### src/rtl/axi_id_remap_pkg.sv
// Shared types and helpers for the AXI ID remap table. The types below are sized
// for the default build; the slot table derives its own widths from its parameters.
package axi_id_remap_pkg;

    localparam int DEF_ID_IN   = 8;
    localparam int DEF_ID_OUT  = 4;
    localparam int DEF_SLOTS   = 16;
    localparam int DEF_MAX_TXN = 4;
    // Widest free-slot vector the priority helper can scan.
    localparam int MAX_SLOTS   = 256;

    function automatic int idx_width(input int n);
        return (n > 1) ? $clog2(n) : 1;
    endfunction

    localparam int SLOT_IDX_W = idx_width(DEF_SLOTS);
    localparam int CNT_W      = $clog2(DEF_MAX_TXN + 1);

    typedef logic [SLOT_IDX_W-1:0] slot_idx_t;
    typedef logic [CNT_W-1:0]      cnt_t;

    typedef struct packed {
        logic                 valid;
        logic [DEF_ID_IN-1:0] in_id;
        cnt_t                 cnt;
    } slot_entry_t;

    // Index of the lowest set bit, or -1 when no bit is set.
    function automatic int lowest_free(input logic [MAX_SLOTS-1:0] free_vec);
        int idx;
        idx = -1;
        for (int i = MAX_SLOTS - 1; i >= 0; i--) begin
            if (free_vec[i]) begin
                idx = i;
            end
        end
        return idx;
    endfunction

endpackage

### src/rtl/id_remap_slot_table.sv
// One content-addressed ID slot table: lookup/allocate on the request side,
// restore/release on the response side, with a per-slot outstanding counter.
module id_remap_slot_table
    import axi_id_remap_pkg::*;
#(
    parameter int AXI_ID_IN  = 8,
    parameter int AXI_ID_OUT = 4,
    parameter int NUM_SLOTS  = 16,
    parameter int MAX_TXN    = 4
) (
    input  logic                  clk,
    input  logic                  rst,
    input  logic [AXI_ID_IN-1:0]  i_req_id,
    input  logic                  i_req_fire,
    output logic                  o_req_ok,
    output logic [AXI_ID_OUT-1:0] o_req_slot,
    input  logic [AXI_ID_OUT-1:0] i_rsp_slot,
    input  logic                  i_rsp_release,
    output logic                  o_rsp_hit,
    output logic [AXI_ID_IN-1:0]  o_rsp_in_id
);

    localparam int IDX_W = idx_width(NUM_SLOTS);
    localparam int SC_W  = $clog2(MAX_TXN + 1);

    typedef struct packed {
        logic                 valid;
        logic [AXI_ID_IN-1:0] in_id;
        logic [SC_W-1:0]      cnt;
    } entry_t;

    entry_t               w_slot [NUM_SLOTS];
    logic [NUM_SLOTS-1:0] w_hit_vec;
    logic [NUM_SLOTS-1:0] w_free_vec;
    logic [NUM_SLOTS-1:0] w_inc;
    logic [NUM_SLOTS-1:0] w_dec;

    logic                 w_hit;
    logic [IDX_W-1:0]     w_hit_idx;
    logic [SC_W-1:0]      w_hit_cnt;
    logic                 w_any_free;
    logic [IDX_W-1:0]     w_alloc_idx;
    logic [IDX_W-1:0]     w_sel_idx;
    int                   w_free_int;

    logic                 w_rsp_in_range;
    logic [IDX_W-1:0]     w_rsp_idx;
    logic                 w_rsp_valid;
    logic [AXI_ID_IN-1:0] w_rsp_in_id;

    genvar gi;
    generate
        for (gi = 0; gi < NUM_SLOTS; gi++) begin : g_slot
            entry_t r_entry;

            assign w_slot[gi]     = r_entry;
            assign w_hit_vec[gi]  = r_entry.valid && (r_entry.in_id == i_req_id);
            assign w_free_vec[gi] = !r_entry.valid;
            assign w_inc[gi]      = i_req_fire && (w_sel_idx == IDX_W'(gi));
            assign w_dec[gi]      = i_rsp_release && w_rsp_in_range &&
                                    (w_rsp_idx == IDX_W'(gi)) && r_entry.valid;

            // Request and release on the same slot cancel out, even at cnt==1.
            always_ff @(posedge clk or posedge rst) begin
                if (rst) begin
                    r_entry <= '0;
                end else begin
                    case ({w_inc[gi], w_dec[gi]})
                        2'b10: begin
                            if (r_entry.valid) begin
                                r_entry.cnt <= r_entry.cnt + SC_W'(1);
                            end else begin
                                r_entry.valid <= 1'b1;
                                r_entry.in_id <= i_req_id;
                                r_entry.cnt   <= SC_W'(1);
                            end
                        end
                        2'b01: begin
                            r_entry.cnt <= r_entry.cnt - SC_W'(1);
                            if (r_entry.cnt == SC_W'(1)) begin
                                r_entry.valid <= 1'b0;
                            end
                        end
                        default: begin
                        end
                    endcase
                end
            end
        end
    endgenerate

    // Allocation looks only at registered state, so a slot freed this cycle
    // becomes allocatable on the next one.
    always_comb begin
        w_hit_idx = '0;
        w_hit_cnt = '0;
        for (int i = 0; i < NUM_SLOTS; i++) begin
            if (w_hit_vec[i]) begin
                w_hit_idx = IDX_W'(i);
                w_hit_cnt = w_slot[i].cnt;
            end
        end
        w_hit       = |w_hit_vec;
        w_any_free  = |w_free_vec;
        w_free_int  = lowest_free(MAX_SLOTS'(w_free_vec));
        w_alloc_idx = IDX_W'(w_free_int);
        w_sel_idx   = w_hit ? w_hit_idx : w_alloc_idx;
        o_req_ok    = w_hit ? (w_hit_cnt < SC_W'(MAX_TXN)) : w_any_free;
        o_req_slot  = AXI_ID_OUT'(w_sel_idx);
    end

    always_comb begin
        w_rsp_in_range = (32'(i_rsp_slot) < 32'(NUM_SLOTS));
        w_rsp_idx      = IDX_W'(i_rsp_slot);
        w_rsp_valid    = 1'b0;
        w_rsp_in_id    = '0;
        for (int i = 0; i < NUM_SLOTS; i++) begin
            if (w_rsp_idx == IDX_W'(i)) begin
                w_rsp_valid = w_slot[i].valid;
                w_rsp_in_id = w_slot[i].in_id;
            end
        end
        o_rsp_hit   = w_rsp_in_range && w_rsp_valid;
        o_rsp_in_id = w_rsp_in_range ? w_rsp_in_id : '0;
    end

endmodule

### src/rtl/axi_id_remap_table.sv
// AXI ID remapper: wide master IDs onto a narrow slave ID space for AW/B and AR/R.
// Optional AXI_ID_REMAP_ERR_EN: drop responses to invalid slots and flag them on err_o.
module axi_id_remap_table
    import axi_id_remap_pkg::*;
#(
    parameter int AXI_ID_IN  = DEF_ID_IN,
    parameter int AXI_ID_OUT = DEF_ID_OUT,
    parameter int NUM_SLOTS  = DEF_SLOTS,
    parameter int MAX_TXN    = DEF_MAX_TXN,
    parameter int AW_PLD_W   = 64,
    parameter int RSP_PLD_W  = 72
) (
    input  logic                  clk,
    input  logic                  rst,
    // AW
    input  logic [AXI_ID_IN-1:0]  targ_aw_id_i,
    input  logic [AW_PLD_W-1:0]   targ_aw_pld_i,
    input  logic                  targ_aw_valid_i,
    output logic                  targ_aw_ready_o,
    output logic [AXI_ID_OUT-1:0] init_aw_id_o,
    output logic [AW_PLD_W-1:0]   init_aw_pld_o,
    output logic                  init_aw_valid_o,
    input  logic                  init_aw_ready_i,
    // B
    input  logic [AXI_ID_OUT-1:0] init_b_id_i,
    input  logic [RSP_PLD_W-1:0]  init_b_pld_i,
    input  logic                  init_b_valid_i,
    output logic                  init_b_ready_o,
    output logic [AXI_ID_IN-1:0]  targ_b_id_o,
    output logic [RSP_PLD_W-1:0]  targ_b_pld_o,
    output logic                  targ_b_valid_o,
    input  logic                  targ_b_ready_i,
    // AR
    input  logic [AXI_ID_IN-1:0]  targ_ar_id_i,
    input  logic [AW_PLD_W-1:0]   targ_ar_pld_i,
    input  logic                  targ_ar_valid_i,
    output logic                  targ_ar_ready_o,
    output logic [AXI_ID_OUT-1:0] init_ar_id_o,
    output logic [AW_PLD_W-1:0]   init_ar_pld_o,
    output logic                  init_ar_valid_o,
    input  logic                  init_ar_ready_i,
    // R
    input  logic [AXI_ID_OUT-1:0] init_r_id_i,
    input  logic [RSP_PLD_W-1:0]  init_r_pld_i,
    input  logic                  init_r_last_i,
    input  logic                  init_r_valid_i,
    output logic                  init_r_ready_o,
    output logic [AXI_ID_IN-1:0]  targ_r_id_o,
    output logic [RSP_PLD_W-1:0]  targ_r_pld_o,
    output logic                  targ_r_last_o,
    output logic                  targ_r_valid_o,
    input  logic                  targ_r_ready_i
`ifdef AXI_ID_REMAP_ERR_EN
    ,
    output logic                  err_o
`endif
);

    logic                  w_aw_ok;
    logic [AXI_ID_OUT-1:0] w_aw_slot;
    logic                  w_aw_fire;
    logic                  w_b_hit;
    logic [AXI_ID_IN-1:0]  w_b_in_id;
    logic                  w_b_release;

    logic                  w_ar_ok;
    logic [AXI_ID_OUT-1:0] w_ar_slot;
    logic                  w_ar_fire;
    logic                  w_r_hit;
    logic [AXI_ID_IN-1:0]  w_r_in_id;
    logic                  w_r_release;

    id_remap_slot_table #(
        .AXI_ID_IN  (AXI_ID_IN),
        .AXI_ID_OUT (AXI_ID_OUT),
        .NUM_SLOTS  (NUM_SLOTS),
        .MAX_TXN    (MAX_TXN)
    ) u_wr_table (
        .clk           (clk),
        .rst           (rst),
        .i_req_id      (targ_aw_id_i),
        .i_req_fire    (w_aw_fire),
        .o_req_ok      (w_aw_ok),
        .o_req_slot    (w_aw_slot),
        .i_rsp_slot    (init_b_id_i),
        .i_rsp_release (w_b_release),
        .o_rsp_hit     (w_b_hit),
        .o_rsp_in_id   (w_b_in_id)
    );

    id_remap_slot_table #(
        .AXI_ID_IN  (AXI_ID_IN),
        .AXI_ID_OUT (AXI_ID_OUT),
        .NUM_SLOTS  (NUM_SLOTS),
        .MAX_TXN    (MAX_TXN)
    ) u_rd_table (
        .clk           (clk),
        .rst           (rst),
        .i_req_id      (targ_ar_id_i),
        .i_req_fire    (w_ar_fire),
        .o_req_ok      (w_ar_ok),
        .o_req_slot    (w_ar_slot),
        .i_rsp_slot    (init_r_id_i),
        .i_rsp_release (w_r_release),
        .o_rsp_hit     (w_r_hit),
        .o_rsp_in_id   (w_r_in_id)
    );

    // Handshake outputs are forced low while reset is held, since an empty
    // table would otherwise accept everything.
    assign init_aw_valid_o = !rst && targ_aw_valid_i && w_aw_ok;
    assign targ_aw_ready_o = !rst && init_aw_ready_i && w_aw_ok;
    assign init_aw_id_o    = rst ? '0 : w_aw_slot;
    assign init_aw_pld_o   = targ_aw_pld_i;
    assign w_aw_fire       = !rst && targ_aw_valid_i && init_aw_ready_i && w_aw_ok;

    assign init_ar_valid_o = !rst && targ_ar_valid_i && w_ar_ok;
    assign targ_ar_ready_o = !rst && init_ar_ready_i && w_ar_ok;
    assign init_ar_id_o    = rst ? '0 : w_ar_slot;
    assign init_ar_pld_o   = targ_ar_pld_i;
    assign w_ar_fire       = !rst && targ_ar_valid_i && init_ar_ready_i && w_ar_ok;

    assign targ_b_valid_o  = !rst && init_b_valid_i && w_b_hit;
    assign targ_b_id_o     = rst ? '0 : w_b_in_id;
    assign targ_b_pld_o    = init_b_pld_i;
    assign w_b_release     = !rst && init_b_valid_i && targ_b_ready_i && w_b_hit;

    assign targ_r_valid_o  = !rst && init_r_valid_i && w_r_hit;
    assign targ_r_id_o     = rst ? '0 : w_r_in_id;
    assign targ_r_pld_o    = init_r_pld_i;
    assign targ_r_last_o   = init_r_last_i;
    assign w_r_release     = !rst && init_r_valid_i && targ_r_ready_i && w_r_hit && init_r_last_i;

`ifdef AXI_ID_REMAP_ERR_EN
    logic r_err;

    // Responses to unallocated slots are swallowed so the slave never hangs.
    assign init_b_ready_o = !rst && (w_b_hit ? targ_b_ready_i : 1'b1);
    assign init_r_ready_o = !rst && (w_r_hit ? targ_r_ready_i : 1'b1);
    assign err_o          = r_err;

    always_ff @(posedge clk or posedge rst) begin
        if (rst) begin
            r_err <= 1'b0;
        end else if ((init_b_valid_i && !w_b_hit) || (init_r_valid_i && !w_r_hit)) begin
            r_err <= 1'b1;
        end
    end
`else
    assign init_b_ready_o = !rst && targ_b_ready_i && w_b_hit;
    assign init_r_ready_o = !rst && targ_r_ready_i && w_r_hit;
`endif

endmodule

### config.mk
export PLATFORM = asap7
export DESIGN_NAME = axi_id_remap_table
export DESIGN_NICKNAME = d
export VERILOG_FILES = /design/src/rtl/axi_id_remap_pkg.sv /design/src/rtl/id_remap_slot_table.sv /design/src/rtl/axi_id_remap_table.sv
export SDC_FILE = /design/constraint.sdc
export NUM_CORES = 1
export LEC_CHECK = 0
export ABC_AREA = 0
export BUFFER_PORTS_ARGS = -buffer_cell BUFx2_ASAP7_75t_R
export CORE_UTILIZATION = 42
export CORNER = BC
export CTS_CLUSTER_SIZE = 28
export DETAILED_ROUTE_END_ITERATION = 12
export GPL_TIMING_DRIVEN = 0
export HOLD_SLACK_MARGIN = 5.0
export PLACE_DENSITY = 0.64
export SYNTH_ARGS = -nofsm -noshare
export SYNTH_HDL_FRONTEND = slang
export SYNTH_HIERARCHICAL = 1
export SYNTH_MINIMUM_KEEP_SIZE = 0
export SYNTH_SLANG_ARGS = --single-unit
### constraint.sdc
# times in ps, capacitances in fF
create_clock -name clk -period 860 [get_ports clk]
set_input_delay 86 -clock clk [delete_from_list [all_inputs] [get_ports clk]]
set_output_delay 86 -clock clk [all_outputs]
set_load 2 [all_outputs]
==> results.py <==
metrics = {
    "detailed_routing": {
        "wl_microns": 14860,
        "viasPerCell": 8.501,
        "ant_nets": 0,
        "vias": 39740,
        "route.detailed.drc": 0,
        "wl_per_cell_microns": 3.179,
        "dr.first_iter.drc_count": 1091,
        "drtPass1Iterations": 6,
    },
    "placed_design": {
        "io_buffer_count": 325,
        "dp_cells": 4631,
        "place_ws_ps": 233.7,
        "globalplace.congestion": 0.6499,
        "dp_hpwl_microns": 11340,
        "place_area_sq_um": 524.8,
    },
    "global_route": {
        "top_usage_layer": "M2",
        "track_usage_pct": 13.39,
        "m3_usage_pct": 28.35,
        "grt_max_degree": 58,
        "grt_pass1_wl_microns": 21020,
        "grtUsagem2_pct": 28.99,
        "grt_pass1_vias": 34490,
        "use_m4_pct": 3.450,
        "grt-ovfl-total": 0,
    },
    "clock_network": {
        "insertion_delay_ps": 77,
        "cts_buffers": 24,
        "root_buffer": "BUFx8",
        "clk_pin_slew_ps": 14,
        "postCtsSetupRepairBufs": 0,
        "clockBufferDepth": 3,
        "cts_hold_buf": 0,
        "cts_tree": "done",
        "cts_sinks": 384,
        "ctsResizeCount": 0,
        "h-tree-depth": 1,
    },
    "worst_hold_path": {
        "hold_path_class": "primary input to async pin",
    },
    "power_and_ir_drop": {
        "p_comb_share_pct": 49.6,
        "p_clk_share_pct": 19.0,
        "p_sw_mw": 1.270,
        "irDropWorstVdd_uv": 2428,
        "p_leak_nw": 342.4,
        "total_power_mw": 3.022,
        "internal-power_mw": 1.752,
        "switching_share_pct": 42.02,
        "seqPwrFrac_pct": 31.4,
        "powerDensity_nw_per_um2": 5641,
    },
    "timing": {
        "max_freq_mhz": 1772,
        "fin_ws_ps": 295.7,
        "timing.hold.ws_ps": 32.16,
        "tns_ps": 0,
        "hold_viol": 0,
        "finalCriticalPeriod_ps": 564.3,
        "rsz0062_at_grt": "no",
        "max_slew.worst_pin.slew_ps": 128.1,
        "slew_headroom_pct": 59.97,
        "setup_viol": 0,
        "fin_worst_skew_ps": 7.847,
        "min_period_over_period_pct": 65.61,
        "slew_violations": 0,
    },
    "worst_setup_path": {
        "critPathMaxFanout": 10,
        "critPathKind": "flop to flop",
        "worstPathRequired_ps": 918,
        "cp-start-kind": "flop",
        "worstPathArrival_ps": 622,
        "cp-end-kind": "flop",
    },
    "synthesis": {
        "synth_cell_types": 54,
        "ys_top_cells_by_area": "DFFASRHQNx1 (31%), BUFx2 (6.7%), OA21x2 (6.2%)",
        "synth-seq-area-share_pct": 30.75,
        "async_reset_ff_share_pct": 100.0,
        "synth_area_leader_cell": "DFFASRHQNx1",
        "synthFlopType": "DFFASRHQNx1",
        "synth.top_cell.area_share_pct": 30.75,
        "synth_area_sq_um": 473.3,
        "ys.warnings.count": 34,
        "syn-instance-count": 3607,
        "ys_ff_latch": 384,
        "avgSynthCellArea_sq_um": 0.1312,
    },
    "floorplanning": {
        "ios": 612,
        "coreArea_sq_um": 1123,
        "fp.dieW_microns": 35.57,
        "rows": 124,
        "die_h_microns": 35.57,
        "start_util_pct": 42.16,
        "die_area_sq_um": 1265,
    },
    "flow_run": {
        "cap_violations": 0,
    },
    "final_layout": {
        "mostFrequentLayoutCell": "BUFx2",
        "fin_util_pct": 47.72,
        "diodes": 0,
        "area_growth_pct": 13.19,
        "drive_gt1_share_pct": 41.61,
        "stdcell_area_sq_um": 535.8,
        "layout_common_cells": "BUFx2 (766), DFFASRHQNx1 (384), TIEHIx1 (384), NAND2x1 (303), OA21x2 (289)",
        "final_nets": 4653,
        "layout.cells.non_filler": 4675,
    },
    "status": {
        "status": "complete, no violations",
    },
}
[path summary, 6_finish.rpt]
kind / slack (ps) / depth (start not counted) / startpoint / endpoint
max: 296 / 21 / u_wr_table/g_slot[7].r_entry[11] / u_wr_table/g_slot[3].r_entry[5]
min: 32 / 2 / rst / u_rd_table/g_slot[15].r_entry[2]
max reg2reg: 296 / 21 / u_wr_table/g_slot[7].r_entry[11] / u_wr_table/g_slot[3].r_entry[5]
min reg2reg: 44 / 1 / u_rd_table/g_slot[6].r_entry[8] / u_rd_table/g_slot[6].r_entry[8]
max in group asynchronous: 675 / 4 / rst / u_rd_table/g_slot[2].r_entry[9]
min in group clk: 44 / 1 / u_rd_table/g_slot[6].r_entry[8] / u_rd_table/g_slot[6].r_entry[8]
[registers in the layout (all words and copies together) (netlist names)]
name                       flops
u_rd_table/g_slot.r_entry    192
u_wr_table/g_slot.r_entry    192
[critical path, cell delays in order (launching register included)]
cell	delay [ps]
DFFASRHQNx1	39
BUFx2	25
INVx1	30
AND5x1	36
AND3x1	30
NAND2x1	11
NAND3x1	13
AO21x1	15
OA211x2	19
OA31x2	19
OA22x2	17
OA21x2	22
AND4x2	30
BUFx2	23
AND5x1	41
NAND2x1	12
BUFx2	28
OR4x1	35
BUFx2	27
BUFx2	28
NAND2x1	11
OA21x2	17
[power groups by stage]
stage | registers, mW | logic [mW] | clock network, mW
6_report | 0.950 | 1.50 | 0.573
4_1_cts | 0.947 | 1.48 | 0.576
5_1_grt | 0.956 | 1.54 | 0.599
3_5_place_dp | 0.961 | 1.48 | 0
3_3_place_gp | 0.985 | 1.47 | 0
2_1_floorplan | 0.942 | 1.23 | 0
[area by class of cell]
type / instances / area (sq um)
plain buffers: 535 / 42.91
clock buffers: 33 / 8.748
clock inverters: 11 / 2.245
fillers: 5856 / 586.9
inverters: 235 / 10.53
multi-input cells: 2451 / 274.3
flip-flops and latches: 384 / 145.6
well taps: 311 / 9.069
tie cells: 384 / 16.80
repair buffers: 331 / 25.62
[per-layer routing]
layer  vias to the layer above  wire length [microns]
M1                       13640                      -
M6                           2                      0
M2                       21950                   4851
M4                         763                   1738
M5                           2                    861
M3                        3383                   7403
M7                           -                      7
[cell families (layout without fill, tap and decap cells)]
group           count (synthesis)  in the layout  share of synthesized area [%]
compound gates                978            978                          25.15
xor+xnor                      243            243                          8.280
buf+inv                       770           1145                          11.28
flops                         384            384                          30.75
other cells                     2            384                        0.01848
simple gates                 1230           1230                          24.52
[cell usage after synthesis, types with 51 or more instances]
master and n:
AND2x2 116, AND3x1 210, AND4x1 78, AO21x1 160
AOI21x1 129, BUFx2 437, DFFASRHQNx1 384, INVx1 226
NAND2x1 303, NOR2x1 116, OA211x2 60, OA21x2 289
OA222x2 51, OR3x1 147, OR4x1 94, XNOR2x2 141
XOR2x2 87
(Power assumes the default switching activity.)
